===== config.mk =====
export PLATFORM = asap7
export DESIGN_NAME = text_scan_ctrl
export DESIGN_NICKNAME = d
export VERILOG_FILES = /design/src/rtl/text_pkg.sv /design/src/rtl/text_clear_fsm.sv /design/src/rtl/text_scan_ctrl.sv
export SDC_FILE = /design/constraint.sdc
export NUM_CORES = 1
export LEC_CHECK = 0
export BUFFER_PORTS_ARGS = -buffer_cell BUFx2_ASAP7_75t_R
export CORE_UTILIZATION = 45
export CORNER = WC
export CTS_BUF_LIST = BUFx8_ASAP7_75t_R BUFx16f_ASAP7_75t_R
export CTS_CLUSTER_SIZE = 25
export DETAILED_ROUTE_END_ITERATION = 6
export GPL_ROUTABILITY_DRIVEN = 0
export PLACE_DENSITY_LB_ADDON = 0.25
export SLEW_MARGIN = 20
export SYNTH_ARGS = -nofsm -noshare
export SYNTH_HDL_FRONTEND = slang
export SYNTH_SLANG_ARGS = --single-unit

===== constraint.sdc =====
# times in ps, capacitances in fF
create_clock -name clk -period 700 [get_ports clk]
set_input_delay 35 -clock clk [delete_from_list [all_inputs] [get_ports clk]]
set_output_delay 35 -clock clk [all_outputs]
set_load 10 [all_outputs]

===== src/rtl/text_pkg.sv =====
// Shared definitions for the text-mode scan path: cell geometry, default
// screen size, the clear-sequencer states and the glyph bit selector.
package text_pkg;

    localparam int CELL_W   = 8;
    localparam int DEF_COLS = 80;
    localparam int DEF_ROWS = 60;

    typedef enum logic [1:0] {
        IDLE       = 2'd0,
        WAIT_BLANK = 2'd1,
        CLEAR      = 2'd2,
        DONE       = 2'd3
    } clr_state_t;

    // Row sr sits in pixels[8*sr+7 : 8*sr] with bit 7 the leftmost pixel,
    // so column sc maps to bit 7-sc of that row, i.e. index {sr, ~sc}.
    function automatic logic glyph_bit(input logic [63:0] pixels,
                                       input logic [2:0]  sr,
                                       input logic [2:0]  sc);
        logic [5:0] idx;
        idx = {sr, ~sc};
        return pixels[idx];
    endfunction

endpackage


===== src/rtl/text_clear_fsm.sv =====
// Screen-clear sequencer: accepts a fill request, waits for vertical blank,
// then walks the whole character buffer writing the latched fill code. The
// walk pauses (counter held) whenever the beam re-enters the visible rows.
module text_clear_fsm
    import text_pkg::*;
#(
    parameter int COLS   = DEF_COLS,
    parameter int ROWS   = DEF_ROWS,
    parameter int HV_W   = 10,
    parameter int ADDR_W = 13
) (
    input  logic              clk,
    input  logic              rst,
    input  logic [HV_W-1:0]   vcount_i,
    input  logic              clear_req_i,
    input  logic [7:0]        fill_code_i,
    output logic              active_o,
    output logic              wr_req_o,
    output logic [ADDR_W-1:0] wr_addr_o,
    output logic [7:0]        wr_data_o,
    output logic              busy_o,
    output logic              done_o
);

    localparam int LAST_CELL = COLS * ROWS - 1;
    localparam int V_VIS     = ROWS * CELL_W;

    clr_state_t        state_q, state_d;
    logic [ADDR_W-1:0] cnt_q, cnt_d;
    logic [7:0]        fill_q, fill_d;
    logic              in_vblank;

    assign in_vblank = (vcount_i >= HV_W'(V_VIS));

    // State, address counter and fill-code latch
    always_ff @(posedge clk or posedge rst) begin
        if (rst) begin
            state_q <= IDLE;
            cnt_q   <= '0;
            fill_q  <= '0;
        end else begin
            state_q <= state_d;
            cnt_q   <= cnt_d;
            fill_q  <= fill_d;
        end
    end

    // Next state; the write strobe is gated by the live vcount so a pause
    // never issues a write into the visible region
    always_comb begin
        state_d  = state_q;
        cnt_d    = cnt_q;
        fill_d   = fill_q;
        wr_req_o = 1'b0;
        done_o   = 1'b0;
        case (state_q)
            IDLE: begin
                if (clear_req_i) begin
                    fill_d  = fill_code_i;
                    state_d = WAIT_BLANK;
                end
            end
            WAIT_BLANK: begin
                if (in_vblank) state_d = CLEAR;
            end
            CLEAR: begin
                if (!in_vblank) begin
                    state_d = WAIT_BLANK;
                end else begin
                    wr_req_o = 1'b1;
                    if (cnt_q == ADDR_W'(LAST_CELL)) state_d = DONE;
                    else                             cnt_d   = cnt_q + 1'b1;
                end
            end
            DONE: begin
                done_o  = 1'b1;
                cnt_d   = '0;
                state_d = IDLE;
            end
            default: state_d = IDLE;
        endcase
    end

    assign active_o  = (state_q == CLEAR);
    assign wr_addr_o = cnt_q;
    assign wr_data_o = fill_q;
    assign busy_o    = (state_q == WAIT_BLANK) || (state_q == CLEAR);

endmodule


===== src/rtl/text_scan_ctrl.sv =====
// Text-mode render sequencer: beam position -> buffer address -> glyph
// code -> pixel, with syncs and display-enable delayed to match (3 clocks).
// Owns the buffer write port for the vblank screen clear.
// Optional blinking cursor: define TEXT_CURSOR_EN.
module text_scan_ctrl
    import text_pkg::*;
#(
    parameter int COLS   = DEF_COLS,
    parameter int ROWS   = DEF_ROWS,
    parameter int HV_W   = 10,
    parameter int ADDR_W = 13
) (
    input  logic              clk,
    input  logic              rst,
    input  logic [HV_W-1:0]   hcount,
    input  logic [HV_W-1:0]   vcount,
    input  logic              hsync_in,
    input  logic              vsync_in,
    output logic [ADDR_W-1:0] char_addr,
    output logic              char_rd_en,
    input  logic [7:0]        char_data,
    output logic              char_we,
    output logic [7:0]        char_wdata,
    output logic [7:0]        glyph_code,
    input  logic [63:0]       glyph_pixels,
    input  logic              clear_req,
    input  logic [7:0]        fill_code,
    output logic              clear_busy,
    output logic              clear_done,
    output logic              pixel_on,
    output logic              de_out,
    output logic              hsync_out,
    output logic              vsync_out
`ifdef TEXT_CURSOR_EN
    ,
    input  logic [6:0]        cursor_col,
    input  logic [5:0]        cursor_row
`endif
);

    localparam int H_VIS = COLS * CELL_W;
    localparam int V_VIS = ROWS * CELL_W;

    logic              visible;
    logic [ADDR_W-1:0] scan_addr;
    logic [ADDR_W-1:0] addr_p1_q;
    logic              rd_en_p1_q;
    logic [2:0]        sr_p1_q, sc_p1_q, sr_p2_q, sc_p2_q;
    logic [2:0]        de_q, hs_q, vs_q;
    logic              pixel_q, pixel_d;
    logic              cursor_inv;
    logic              clr_active, clr_we;
    logic [ADDR_W-1:0] clr_addr;
    logic [7:0]        clr_wdata;

    // Beam position to visibility and row-major cell address
    always_comb begin
        visible   = (hcount < HV_W'(H_VIS)) && (vcount < HV_W'(V_VIS));
        scan_addr = ADDR_W'(vcount[HV_W-1:3]) * ADDR_W'(COLS)
                  + ADDR_W'(hcount[HV_W-1:3]);
    end

    // Stage 1 address/offsets, stage 2 offsets, 3-deep sync/enable delay
    always_ff @(posedge clk or posedge rst) begin
        if (rst) begin
            addr_p1_q  <= '0;
            rd_en_p1_q <= 1'b0;
            sr_p1_q    <= '0;
            sc_p1_q    <= '0;
            sr_p2_q    <= '0;
            sc_p2_q    <= '0;
            de_q       <= '0;
            hs_q       <= '0;
            vs_q       <= '0;
        end else begin
            addr_p1_q  <= scan_addr;
            rd_en_p1_q <= visible;
            sr_p1_q    <= vcount[2:0];
            sc_p1_q    <= hcount[2:0];
            sr_p2_q    <= sr_p1_q;
            sc_p2_q    <= sc_p1_q;
            de_q       <= {de_q[1:0], visible};
            hs_q       <= {hs_q[1:0], hsync_in};
            vs_q       <= {vs_q[1:0], vsync_in};
        end
    end

`ifdef TEXT_CURSOR_EN
    logic [5:0] frame_q;
    logic       vs_prev_q;
    logic       hit_p1_q, hit_p2_q;

    // Frame counter for blink phase; cursor-cell match travels with the data
    always_ff @(posedge clk or posedge rst) begin
        if (rst) begin
            frame_q   <= '0;
            vs_prev_q <= 1'b0;
            hit_p1_q  <= 1'b0;
            hit_p2_q  <= 1'b0;
        end else begin
            frame_q   <= frame_q + 6'(vsync_in & ~vs_prev_q);
            vs_prev_q <= vsync_in;
            hit_p1_q  <= (hcount[HV_W-1:3] == (HV_W-3)'(cursor_col))
                      && (vcount[HV_W-1:3] == (HV_W-3)'(cursor_row));
            hit_p2_q  <= hit_p1_q;
        end
    end

    assign cursor_inv = hit_p2_q & frame_q[5];
`else
    assign cursor_inv = 1'b0;
`endif

    assign glyph_code = char_data;
    assign pixel_d    = de_q[1] & (glyph_bit(glyph_pixels, sr_p2_q, sc_p2_q) ^ cursor_inv);

    // Stage 3: glyph pixel registered alongside the delayed enable
    always_ff @(posedge clk or posedge rst) begin
        if (rst) pixel_q <= 1'b0;
        else     pixel_q <= pixel_d;
    end

    text_clear_fsm #(
        .COLS   (COLS),
        .ROWS   (ROWS),
        .HV_W   (HV_W),
        .ADDR_W (ADDR_W)
    ) u_clear (
        .clk         (clk),
        .rst         (rst),
        .vcount_i    (vcount),
        .clear_req_i (clear_req),
        .fill_code_i (fill_code),
        .active_o    (clr_active),
        .wr_req_o    (clr_we),
        .wr_addr_o   (clr_addr),
        .wr_data_o   (clr_wdata),
        .busy_o      (clear_busy),
        .done_o      (clear_done)
    );

    // Clear only runs in vblank, where the scan never reads
    assign char_addr  = clr_active ? clr_addr : addr_p1_q;
    assign char_rd_en = rd_en_p1_q;
    assign char_we    = clr_we;
    assign char_wdata = clr_wdata;
    assign pixel_on   = pixel_q;
    assign de_out     = de_q[2];
    assign hsync_out  = hs_q[2];
    assign vsync_out  = vs_q[2];

endmodule


Yosys cells after proc, flatten, opt, wreduce, memory -nomap -nowiden
Cells that the tools add are included.
W data, S select, Z words.
Storage, ports and cells
  register bits: 59
  bits of input ports: 105
  output and inout port bits: 37
  word-level logic and storage cells: 52
Operators by class
  add/subtract/negate cells: 2
  multipliers: 1
  $lt $le $gt $ge: 4
  equality and inequality tests: 9
  multiplexer cells: 14
  bitwise operators: 2
  reductions and logical operators: 7
Operator list (number)
  $mux W13: 3
  $pmux W13 S2: 1
  $add A13 B1 Y13 const B: 1
  $add A13 B7 Y13: 1
  $eq A13 B13 Y1 const B: 1
  $ge A10 B9 Y1 const B: 1
  $lt A10 B10 Y1 const B: 1
  $lt A10 B9 Y1 const B: 1
  $mul A7 B3 Y9 const B: 1
  $mux W2: 4
  $pmux W2 S4: 1
  $lt A6 B7 Y1 const B: 1
  $bmux W1 S6: 1
  $reduce_and A3 Y1: 2
  $eq A2 B2 Y1 const B: 2
  $mux W1: 4
  $ne A2 B1 Y1 const B: 2
  $ne A2 B2 Y1 const B: 2
  $ne A3 B3 Y1 const B: 1
  $not A3 Y3: 1
  $eq A2 B1 Y1 const B: 1
  $logic_not A2 Y1: 1
  $reduce_and A2 Y1: 1
  $reduce_bool A2 Y1: 1
  3 further kinds: 3

Depth between registers and ports, before layout
Gate-level depths: netlist (run 1).
  word-level depth: 4
  gate-level depth with buffers: 12
  depth with buffers taken out: 12

By module
Synthesis (run 1) repeated with hierarchy kept, for this count alone.
Second synthesis, totals
  cell total of the unflattened synthesis: 400
  area total of the unflattened synthesis: 54.471 sq um
By module, submodules not included
  text_scan_ctrl: instances 1, cells an instance 267, area each 35.619 sq um, sequential area each 13.268 sq um
  text_clear_fsm: instances 1, cells an instance 133, area each 18.852 sq um, sequential area each 8.719 sq um

Worst setup path after synthesis (run 1)
OpenSTA, ideal clock, no wires.
  path type: in2reg
  start: input port vcount[4]
  end: register addr_p1_q[12]
  library setup time: 36.5 ps
  arrival: 569.6 ps
  required time: 663.5 ps
  slack: 93.9 ps
  cell stages on the path: 12
  cells stage by stage: XOR2x2 AND3x1 INVx1 FAx1 INVx1 FAx1 XNOR2x2 XNOR2x2 XNOR2x2 AND3x1 OA21x2 XOR2x1
On the way
  word-level cells in the longest chain between the ends: 2
Ends and longest elaborated chain
  start: declaration: line text_scan_ctrl.sv:16  | input logic [HV_W-1:0] vcount,
  $mul A7 B3 Y9: line text_scan_ctrl.sv:59  | scan_addr = ADDR_W'(vcount[HV_W-1:3]) * ADDR_W'(COLS)
  $add A13 B7 Y13: line text_scan_ctrl.sv:60  | + ADDR_W'(hcount[HV_W-1:3]);
  net scan_addr[12]: line text_scan_ctrl.sv:45  | logic [ADDR_W-1:0] scan_addr;
  end signal: assignment: line text_scan_ctrl.sv:76  | addr_p1_q <= scan_addr;
  end: declaration: line text_scan_ctrl.sv:46  | logic [ADDR_W-1:0] addr_p1_q;
The timed path passes the listed nets, and every way through them passes these cells.
A chain may end at the register's enable or synchronous reset.

Worst setup path in the final report (run 1)
  start: register u_clear.state_q[1]
  end: output port char_we
On the way
  word-level cells in the longest chain between the ends: 2
Ends and longest elaborated chain
  start: declaration: line text_clear_fsm.sv:28  | clr_state_t state_q, state_d;
  start signal: assignment: line text_clear_fsm.sv:42  | state_q <= state_d;
  $eq A2 B2 Y1: line text_clear_fsm.sv:56  | case (state_q)
  $mux W1: line text_clear_fsm.sv:56
  end: declaration: line text_scan_ctrl.sv:22  | output logic char_we,
No other way between the ends.

==> impl_metrics.env, run 1 <==
export IMPL_outcome="finished clean"
export IMPL_top_level_ports=142
export IMPL_cts_repair_resized=0
export IMPL_grt_overflow=0
export IMPL_portBuffers=125
export IMPL_max_stage_delay_ps=132
export IMPL_clkSlewWorstSetupHoldPaths_ps=19
export IMPL_final_common_cell="BUFx2"
export IMPL_initial_core_util_pct=46.7
export IMPL_fin_crit_sh_pct=86.8
export IMPL_cp_common_cell="BUFx2"
export IMPL_criticalPathCategory="register to output pin"
export IMPL_ys_types=42
export IMPL_ys_seq_area_share_pct=41.4
export IMPL_yosys_top_cells_area="DFFASRHQNx1 41%, NAND2x1 13%, INVx1 4.2%, OA21x2 3.8%, AO33x2 3.3%"
export IMPL_power_density_nw_per_um2=4760
export IMPL_drv_cap=0
export IMPL_vias=4081
export IMPL_synth_top_area_share_pct=41.4
export IMPL_max_freq_mhz=1650
export IMPL_hold_violations=0
export IMPL_wire_per_inst_um=1.62
export IMPL_root_buffer="BUFx8"
export IMPL_die_w_um=12.9
export IMPL_relSlewSlack_pct=22.8
export IMPL_yosys_warnings=1
export IMPL_dieArea_um2=166
export IMPL_rsz0062_at_grt="no"
export IMPL_post_route_min_period_ps=607
export IMPL_worstHoldPathType="primary input to register"
export IMPL_syn2layout_area_growth_pct=29.8
export IMPL_setup_tns_final_ps=0
export IMPL_synth_area_um2=53.2
export IMPL_cts_max_level=3
export IMPL_ant_nets=0
export IMPL_slowest_stage="NAND2x1"
export IMPL_setup_viol=0
export IMPL_grt_pass1_vias=3962
export IMPL_post_route_util_pct=60.7
export IMPL_drt_iter0_drc=82
export IMPL_insertion_delay_ps=73
export IMPL_layout_common_cells="159 x BUFx2, 79 x NAND2x1, 58 x DFFASRHQNx1, 58 x TIEHIx1, 51 x INVx1"
export IMPL_min_delay_start="hcount[7]"
export IMPL_cts_tree="done"
export IMPL_r2r_setup_slack_ps=188
export IMPL_firstDrtPassIters=3
export IMPL_grt_pass1_wl_um=1770
export IMPL_numCtsBuffers=9
export IMPL_critPathCaptureType="output pin"
export IMPL_peakVddDrop_mv=4.08
export IMPL_drc=0
export IMPL_drive_gt1_share_pct=44.5
export IMPL_fin_worst_skew_ps=4.38
export IMPL_coreArea_um2=114
export IMPL_synth_cells=387
export IMPL_ys_seq_elements=58
export IMPL_clock_path_buffers=2
export IMPL_path_buf_inv=3
export IMPL_leakage_nw=640
export IMPL_synth_flop_cell="DFFASRHQNx1"
export IMPL_nFillCells=611
export IMPL_die_y_um=12.9
export IMPL_r2r_cells=6
export IMPL_num_rows=39
export IMPL_worstPathRequired_ps=665
export IMPL_diodes=0
export IMPL_path_delay_family="buffers and inverters"
export IMPL_crit_chain="INVx1, NAND2x1, BUFx2, NOR2x1, BUFx2"
export IMPL_via_per_inst=6.14
export IMPL_tightest_slew_ps=247
export IMPL_drv_slew=0
export IMPL_totalWireLength_um=1080
export IMPL_holdPathEnd="addr_p1_q[4]"
export IMPL_cts_sinks=58
export IMPL_r2r_end="u_clear.wr_addr_o[7]"
export IMPL_path_max_fanout=16
export IMPL_grt_max_degree=59
export IMPL_synth_area_per_cell_um2=0.137
export IMPL_dp_hpwl_um=846
export IMPL_worstPathArrival_ps=572
export IMPL_holdPathStages=2
export IMPL_start_kind="register"
export IMPL_async_flop_share_pct=100
export IMPL_final_nets=692
export IMPL_yosysTopAreaCell="DFFASRHQNx1"
export IMPL_globalRouteTotalUtil_pct=8.14
export IMPL_worstReg2RegStart="u_clear.state_q[1]"
export IMPL_holdWs_ps=3.94
==> what timing repair did <==
action,CTS,global route
endpoints found under the setup margin,0,0
endpoints found under the hold margin,19,0
setup buffers,0,0
hold buffers,31,0
==> routing by layer <==
metal	vias up	wire length, um	share of wire (%)	track usage, %
M4	85	105	9.7	3.21
M7	-	0	0	0
M3	236	491	45	15.1
M1	1589	-	-	-
M2	2171	420	39	18.7
M6	0	0	0	0
M5	0	62	5.7	3.37
==> Yosys cell counts (2+ instances only) <==
library cell and n:
AO33x2 12, INVx1 51, BUFx3 2, OR5x1 2, FAx1 4, AND4x1 3, OA211x2 14, OAI21x1 7
MAJx2 2, NAND2x1 79, AND2x2 10, NOR2x1 11, XNOR2x2 9, BUFx5 3, BUFx2 23, AOI21x1 10
AO21x1 9, DFFASRHQNx1 58, OR2x4 2, XOR2x2 8, OR3x1 9, OA21x2 20, OR4x1 4, OR2x2 4
AND3x1 14
==> report_power, final <==
group          total (W)  switching [W]  internal (W)
clock          0.0000695      0.0000270     0.0000425
combinational   0.000167       0.000108     0.0000593
sequential     0.0000917      0.0000117     0.0000798
==> worst reg2reg max path: stages, from the launching register on <==
cell	delay [ps]
DFFASRHQNx1	130
INVx1	87
OA21x2	56
OAI21x1	29
OR5x2	103
OR3x1	57
AOI21x1	20
==> cell type report <==
class	instances	area, um^2	area share (%)
Sequential cell	58	22.0	31.9
Clock buffer	11	1.92	2.79
Tie cell	58	2.54	3.68
Multi-Input combinational cell	245	26.1	37.9
Timing Repair Buffer	159	11.6	16.8
Clock inverter	4	0.219	0.317
Tap cell	78	2.27	3.30
Inverter	52	2.33	3.38
==> registers in the layout, summed over array words and instances (netlist names) <==
| signal | cells |
|---|---|
| u_clear.wr_data_o | 8 |
| u_clear.state_q | 2 |
| de_q | 3 |
| sc_p1_q | 3 |
| sr_p1_q | 3 |
| sr_p2_q | 3 |
| vs_q | 3 |
| hs_q | 3 |
| sc_p2_q | 3 |
| addr_p1_q | 13 |
| pixel_on | 1 |
| u_clear.wr_addr_o | 13 |
==> per-stage QoR <==
step,setup WS (ps),power [W],area (um^2),cells
after global placement,60.4,0.000257,64.6,619
final,92.6,0.000329,69.0,665
after floorplan,93.9,0.000233,55.7,444
after global routing,63.3,0.000340,69.0,665
after detailed placement,44.0,0.000259,64.6,619
after CTS,92.3,0.000331,69.0,665
==> worst max path at each step <==
stage | start | end | slack [ps] | depth (start not counted)
2_1_floorplan | vcount[4] | addr_p1_q[12] | 94 | 12
3_3_place_gp | vcount[6] | addr_p1_q[12] | 60 | 13
3_5_place_dp | vcount[6] | addr_p1_q[12] | 44 | 13
4_1_cts | u_clear.state_q[1] | char_we | 92 | 5
5_1_grt | u_clear.state_q[1] | char_we | 63 | 5
6_report | u_clear.state_q[1] | char_we | 93 | 5
==> logic make-up after synthesis <==
logic type	count (synthesis)	synth area share, %
and+or+nand+nor	143	24.3
buffers and inverters	83	9.43
AOI/OAI and AO/OA	77	17.0
DFF	58	41.4
xor gates and xnor gates	19	5.79
adders and majority gates	6	2.03
other	1	0.0823
Power figures use the tool's default switching activity.
==> run 2: changes to the inputs <==
--- a/config.mk
+++ b/config.mk
@@ -13,6 +13,7 @@
 export DETAILED_ROUTE_END_ITERATION = 6
 export GPL_ROUTABILITY_DRIVEN = 0
 export PLACE_DENSITY_LB_ADDON = 0.25
+export REMOVE_ABC_BUFFERS = 1
 export SLEW_MARGIN = 20
 export SYNTH_ARGS = -nofsm -noshare
 export SYNTH_HDL_FRONTEND = slang
==> run 2 against run 1 <==
  * Core utilization up 0.19 points
  * Via count up 2.4%
  * Sequential power about the same
  * Critical path type is now primary input to register
==> impl_metrics.env, run 2 (same netlist as run 1, synthesis figures left out) <==
export IMPL_coreArea_um2=114
export IMPL_dieArea_um2=166
export IMPL_clkSlewWorstSetupHoldPaths_ps=20
export IMPL_slowest_stage="XOR2x2"
export IMPL_final_common_cell="BUFx2"
export IMPL_layout_cells_non_filler=671
export IMPL_power_density_nw_per_um2=4690
export IMPL_drv_cap=0
export IMPL_via_per_inst=6.23
export IMPL_crit_path_end="addr_p1_q[12]"
export IMPL_drc=0
export IMPL_criticalPathCategory="primary input to register"
export IMPL_portBuffers=125
export IMPL_start_kind="primary input"
export IMPL_die_y_um=12.9
export IMPL_ant_nets=0
export IMPL_wire_per_inst_um=1.65
export IMPL_root_buffer="BUFx8"
export IMPL_cts_repair_resized=0
export IMPL_cts_tree="done"
export IMPL_cts_max_level=3
export IMPL_numCtsBuffers=9
export IMPL_drt_m2_wl_um=363
export IMPL_peakVddDrop_mv=3.69
export IMPL_firstDrtPassIters=4
export IMPL_layout_common_cells="164 x BUFx2, 79 x NAND2x1, 58 x DFFASRHQNx1, 58 x TIEHIx1, 51 x INVx1"
export IMPL_top_level_ports=142
export IMPL_r2r_end="pixel_on"
export IMPL_wl_m3_um=545
export IMPL_insertion_delay_ps=74
export IMPL_totalWireLength_um=1110
export IMPL_drive_gt1_share_pct=45.0
export IMPL_vias=4177
export IMPL_cp_startpoint="vcount[6]"
export IMPL_post_route_min_period_ps=572
export IMPL_hold_violations=0
export IMPL_worstReg2RegStart="sc_p2_q[1]"
export IMPL_worstPathArrival_ps=614
export IMPL_m4_length_um=110
export IMPL_path_delay_family="XOR/XNOR gates"
export IMPL_tightest_slew_ps=247
export IMPL_placed_area_um2=64.8
export IMPL_path_buf_inv=3
export IMPL_fin_worst_skew_ps=4.12
export IMPL_nFillCells=628
export IMPL_num_rows=39
export IMPL_outcome="finished clean"
export IMPL_grt_overflow=0
export IMPL_r2r_setup_slack_ps=184
export IMPL_critPathCaptureType="register"
export IMPL_die_w_um=12.9
export IMPL_grt_max_degree=33
export IMPL_fin_crit_sh_pct=81.6
export IMPL_setup_viol=0
export IMPL_cts_sinks=58
export IMPL_crit_chain="BUFx2, XOR2x2, AND3x1, INVx1, FAx1, INVx1, FAx1, XNOR2x2, XNOR2x2, XNOR2x2, AND3x1, OA21x2, XOR2x1"
export IMPL_max_stage_delay_ps=66
export IMPL_max_freq_mhz=1750
export IMPL_drt_iter0_drc=67
export IMPL_post_route_util_pct=60.8
export IMPL_initial_core_util_pct=46.7
export IMPL_worstPathRequired_ps=742
export IMPL_crit_cells=13
export IMPL_cp_common_cell="XNOR2x2"
export IMPL_dp_hpwl_um=870
export IMPL_relSlewSlack_pct=22.9
export IMPL_clock_path_buffers=2
export IMPL_final_area_um2=69.2
export IMPL_grt_pass1_vias=4127
export IMPL_drv_slew=0
export IMPL_worstHoldPathType="primary input to register"
export IMPL_final_nets=697
export IMPL_path_max_fanout=11
export IMPL_grt_pass1_wl_um=1770
export IMPL_leakage_nw=642
export IMPL_syn2layout_area_growth_pct=30.2
export IMPL_r2r_cells=7
export IMPL_rsz0062_at_grt="no"
export IMPL_place_inst=622
export IMPL_diodes=0
export IMPL_globalRouteTotalUtil_pct=8.21
==> run 2: worst min path at each step <==
stage                     slack (ps)  cells past startpoint            to       from
after detailed placement          42                      1       hs_q[0]   hsync_in
final                              7                      3  addr_p1_q[5]  hcount[8]
after global placement            42                      1  addr_p1_q[3]  hcount[6]
after global routing               6                      2  addr_p1_q[4]  vcount[3]
after floorplan                   16                      0  addr_p1_q[0]  hcount[3]
after CTS                          1                      2  addr_p1_q[4]  hcount[7]
==> run 2: report_power, final <==
| group | total [W] | leakage, nW | internal (W) | switching (W) |
|---|---|---|---|---|
| registers | 0.0000917 | 136 | 0.0000798 | 0.0000117 |
| logic | 0.000167 | 471 | 0.0000596 | 0.000107 |
| clock network | 0.0000657 | 35.4 | 0.0000363 | 0.0000293 |
| total | 0.000324 | 642 | 0.000176 | 0.000148 |
==> run 2: layout make-up <==
type	count	area, um^2	share of cell area (%)
tie cells	58	2.54	3.67
multi-input cells	245	26.1	37.7
clock buffers	9	1.57	2.28
flip-flops and latches	58	22.0	31.8
well taps	78	2.27	3.29
repair buffers	164	12.0	17.3
inverters	52	2.32	3.35
clock inverters	7	0.437	0.632
==> run 2: timing repair <==
action	4_1_cts	5_1_grt
setup buffers	0	0
hold endpoints to repair	45	1
hold buffers	32	1
==> run 2: worst register-to-register path, delay by kind of cell, from the launching register on <==
| family | cells | stage delay [ps] |
|---|---|---|
| DFF | 1 | 98 |
| and+or+nand+nor | 1 | 15 |
| buffers and inverters | 2 | 190 |
| AOI/OAI and AO/OA | 4 | 183 |
==> run 2: per-layer routing <==
layer	global-route usage [%]	up-vias	part of all wire, %
M1	-	1600	-
M2	16.1	2214	33
M3	16.9	258	49
M4	3.14	97	9.9
M5	3.97	8	7.5
M6	0.381	0	0.27
M7	0	-	0
==> run 2: metrics by stage <==
step / setup slack (ps) / power (W) / TNS [ps] / hold slack [ps]
floorplan: -32.3 / 0.000222 / -32.3 / 16.1
global placement: 61.0 / 0.000257 / 0 / 41.8
detailed placement: 51.3 / 0.000259 / 0 / 41.9
CTS: 129 / 0.000327 / 0 / 1.24
global route: 108 / 0.000337 / 0 / 5.82
finish: 128 / 0.000324 / 0 / 7.07
==> run 3: changes to the inputs <==
==> constraint.sdc (replaced) <==
# times in ps, capacitances in fF
create_clock -name clk -period 580 [get_ports clk]
set_input_delay 29 -clock clk [delete_from_list [all_inputs] [get_ports clk]]
set_output_delay 29 -clock clk [all_outputs]
set_load 10 [all_outputs]
==> run 3 against run 2 <==
  * Critical path depth is 8 lower
  * Register-to-register slack got worse by 100 ps
  * Hold slack got worse by 3.5 ps
  * Non-clock buffer count is 9 higher
  * Design area increased by 1.1%
  * Critical path type is now register to output pin
  * Highest routed layer unchanged
==> impl_metrics.env, run 3 (same netlist as run 1, synthesis figures left out) <==
export IMPL_path_max_fanout=17
export IMPL_swShare_pct=45.5
export IMPL_hold_violations=0
export IMPL_outcome="finished clean"
export IMPL_cts_max_level=3
export IMPL_die_w_um=12.9
export IMPL_cts_tree="done"
export IMPL_drv_slew=0
export IMPL_wire_per_inst_um=1.64
export IMPL_ant_nets=0
export IMPL_relSlewSlack_pct=25.7
export IMPL_clkSlewWorstSetupHoldPaths_ps=20
export IMPL_power_density_nw_per_um2=5630
export IMPL_totalWireLength_um=1110
export IMPL_power_frac_clock_pct=19.9
export IMPL_top_level_ports=142
export IMPL_worstHoldPathType="primary input to register"
export IMPL_worstPathArrival_ps=503
export IMPL_final_nets=706
export IMPL_place_ws_ps=-11.1
export IMPL_setup_tns_final_ps=0
export IMPL_power_frac_comb_pct=53.1
export IMPL_peakVddDrop_mv=4.18
export IMPL_pwr_share_seq_pct=27.0
export IMPL_critPathCaptureType="output pin"
export IMPL_grt_overflow=0
export IMPL_numCtsBuffers=9
export IMPL_initial_core_util_pct=46.7
export IMPL_holdWs_ps=3.55
export IMPL_rsz0062_at_grt="no"
export IMPL_max_freq_mhz=1880
export IMPL_setup_ws_ps=48.2
export IMPL_drv_cap=0
export IMPL_setup_viol=0
export IMPL_syn2layout_area_growth_pct=31.6
export IMPL_r2r_cells=6
export IMPL_vias=4157
export IMPL_start_kind="register"
export IMPL_root_buffer="BUFx8"
export IMPL_clock_path_buffers=2
export IMPL_final_common_cell="BUFx2"
export IMPL_grt_pass1_wl_um=1820
export IMPL_via_per_inst=6.11
export IMPL_dieArea_um2=166
export IMPL_grt_pass1_vias=4168
export IMPL_diodes=0
export IMPL_drt_iter0_drc=97
export IMPL_criticalPathCategory="register to output pin"
export IMPL_cts_setup_buffers=0
export IMPL_p_int_w=0.000214
export IMPL_grt_max_degree=43
export IMPL_cts_sinks=58
export IMPL_globalRouteTotalUtil_pct=8.45
export IMPL_fin_crit_sh_pct=91.7
export IMPL_tightest_slew_ps=238
export IMPL_fin_worst_skew_ps=3.72
export IMPL_insertion_delay_ps=73
export IMPL_die_y_um=12.9
export IMPL_dp_hpwl_um=882
export IMPL_firstDrtPassIters=3
export IMPL_holdPathStages=3
export IMPL_portBuffers=125
export IMPL_ctsHoldBuffers=32
export IMPL_coreArea_um2=114
export IMPL_leakage_nw=654
export IMPL_post_route_min_period_ps=532
export IMPL_drc=0
export IMPL_worstPathRequired_ps=551
export IMPL_cts_repair_resized=0
export IMPL_num_rows=39
export IMPL_p_sw_w=0.000179
export IMPL_post_route_util_pct=61.5
export IMPL_drive_gt1_share_pct=45.8
export IMPL_layout_common_cells="170 x BUFx2, 79 x NAND2x1, 58 x DFFASRHQNx1, 58 x TIEHIx1, 51 x INVx1"
## run 3: final cells by class
cell class                      instances  area, um^2
Timing Repair Buffer                  173        12.7
Tap cell                               78        2.27
Clock inverter                          7       0.437
Tie cell                               58        2.54
Sequential cell                        58        22.0
Fill cell                             636        43.8
Clock buffer                            9        1.57
Inverter                               52        2.32
Multi-Input combinational cell        245        26.1
## run 3: power by group through the flow
stage               clock [W]  combinational [W]  sequential (W)
CTS                 0.0000798           0.000210        0.000106
detailed placement          0           0.000207        0.000108
finish              0.0000784           0.000209        0.000106
floorplan                   0           0.000157        0.000111
global route        0.0000829           0.000218        0.000107
global placement            0           0.000206        0.000108
## run 3: critical path, cell delays in order (launching register included)
cell	delay, ps
DFFASRHQNx1	92
INVx1	73
NAND2x1	113
BUFx3	68
AOI21x1	20
BUFx2	60
## run 3: final timing paths
kind	from	slack, ps	end
worst max register to register	u_clear.wr_addr_o[3]	79	u_clear.wr_addr_o[12]
worst min-delay path	hcount[8]	4	addr_p1_q[5]
worst min register to register	sc_p1_q[2]	66	sc_p2_q[2]
worst max-delay path	u_clear.state_q[1]	48	char_addr[6]
max in group asynchronous	rst	427	addr_p1_q[12]
min in group asynchronous	rst	4	sr_p2_q[2]
## run 3: routing by layer
layer	track usage, %	wire length, um
M7	0	0
M2	17.6	390
M3	17.0	547
M5	4.49	81
M4	2.32	89
M6	0.381	3
## run 3: metrics by stage
stage | total power (W) | std cells | instance area (um^2)
after floorplan | 0.000268 | 413 | 52.9
after global placement | 0.000314 | 632 | 65.6
after detailed placement | 0.000315 | 632 | 65.6
after CTS | 0.000397 | 680 | 70.0
after global routing | 0.000408 | 680 | 70.0
final | 0.000394 | 680 | 70.0
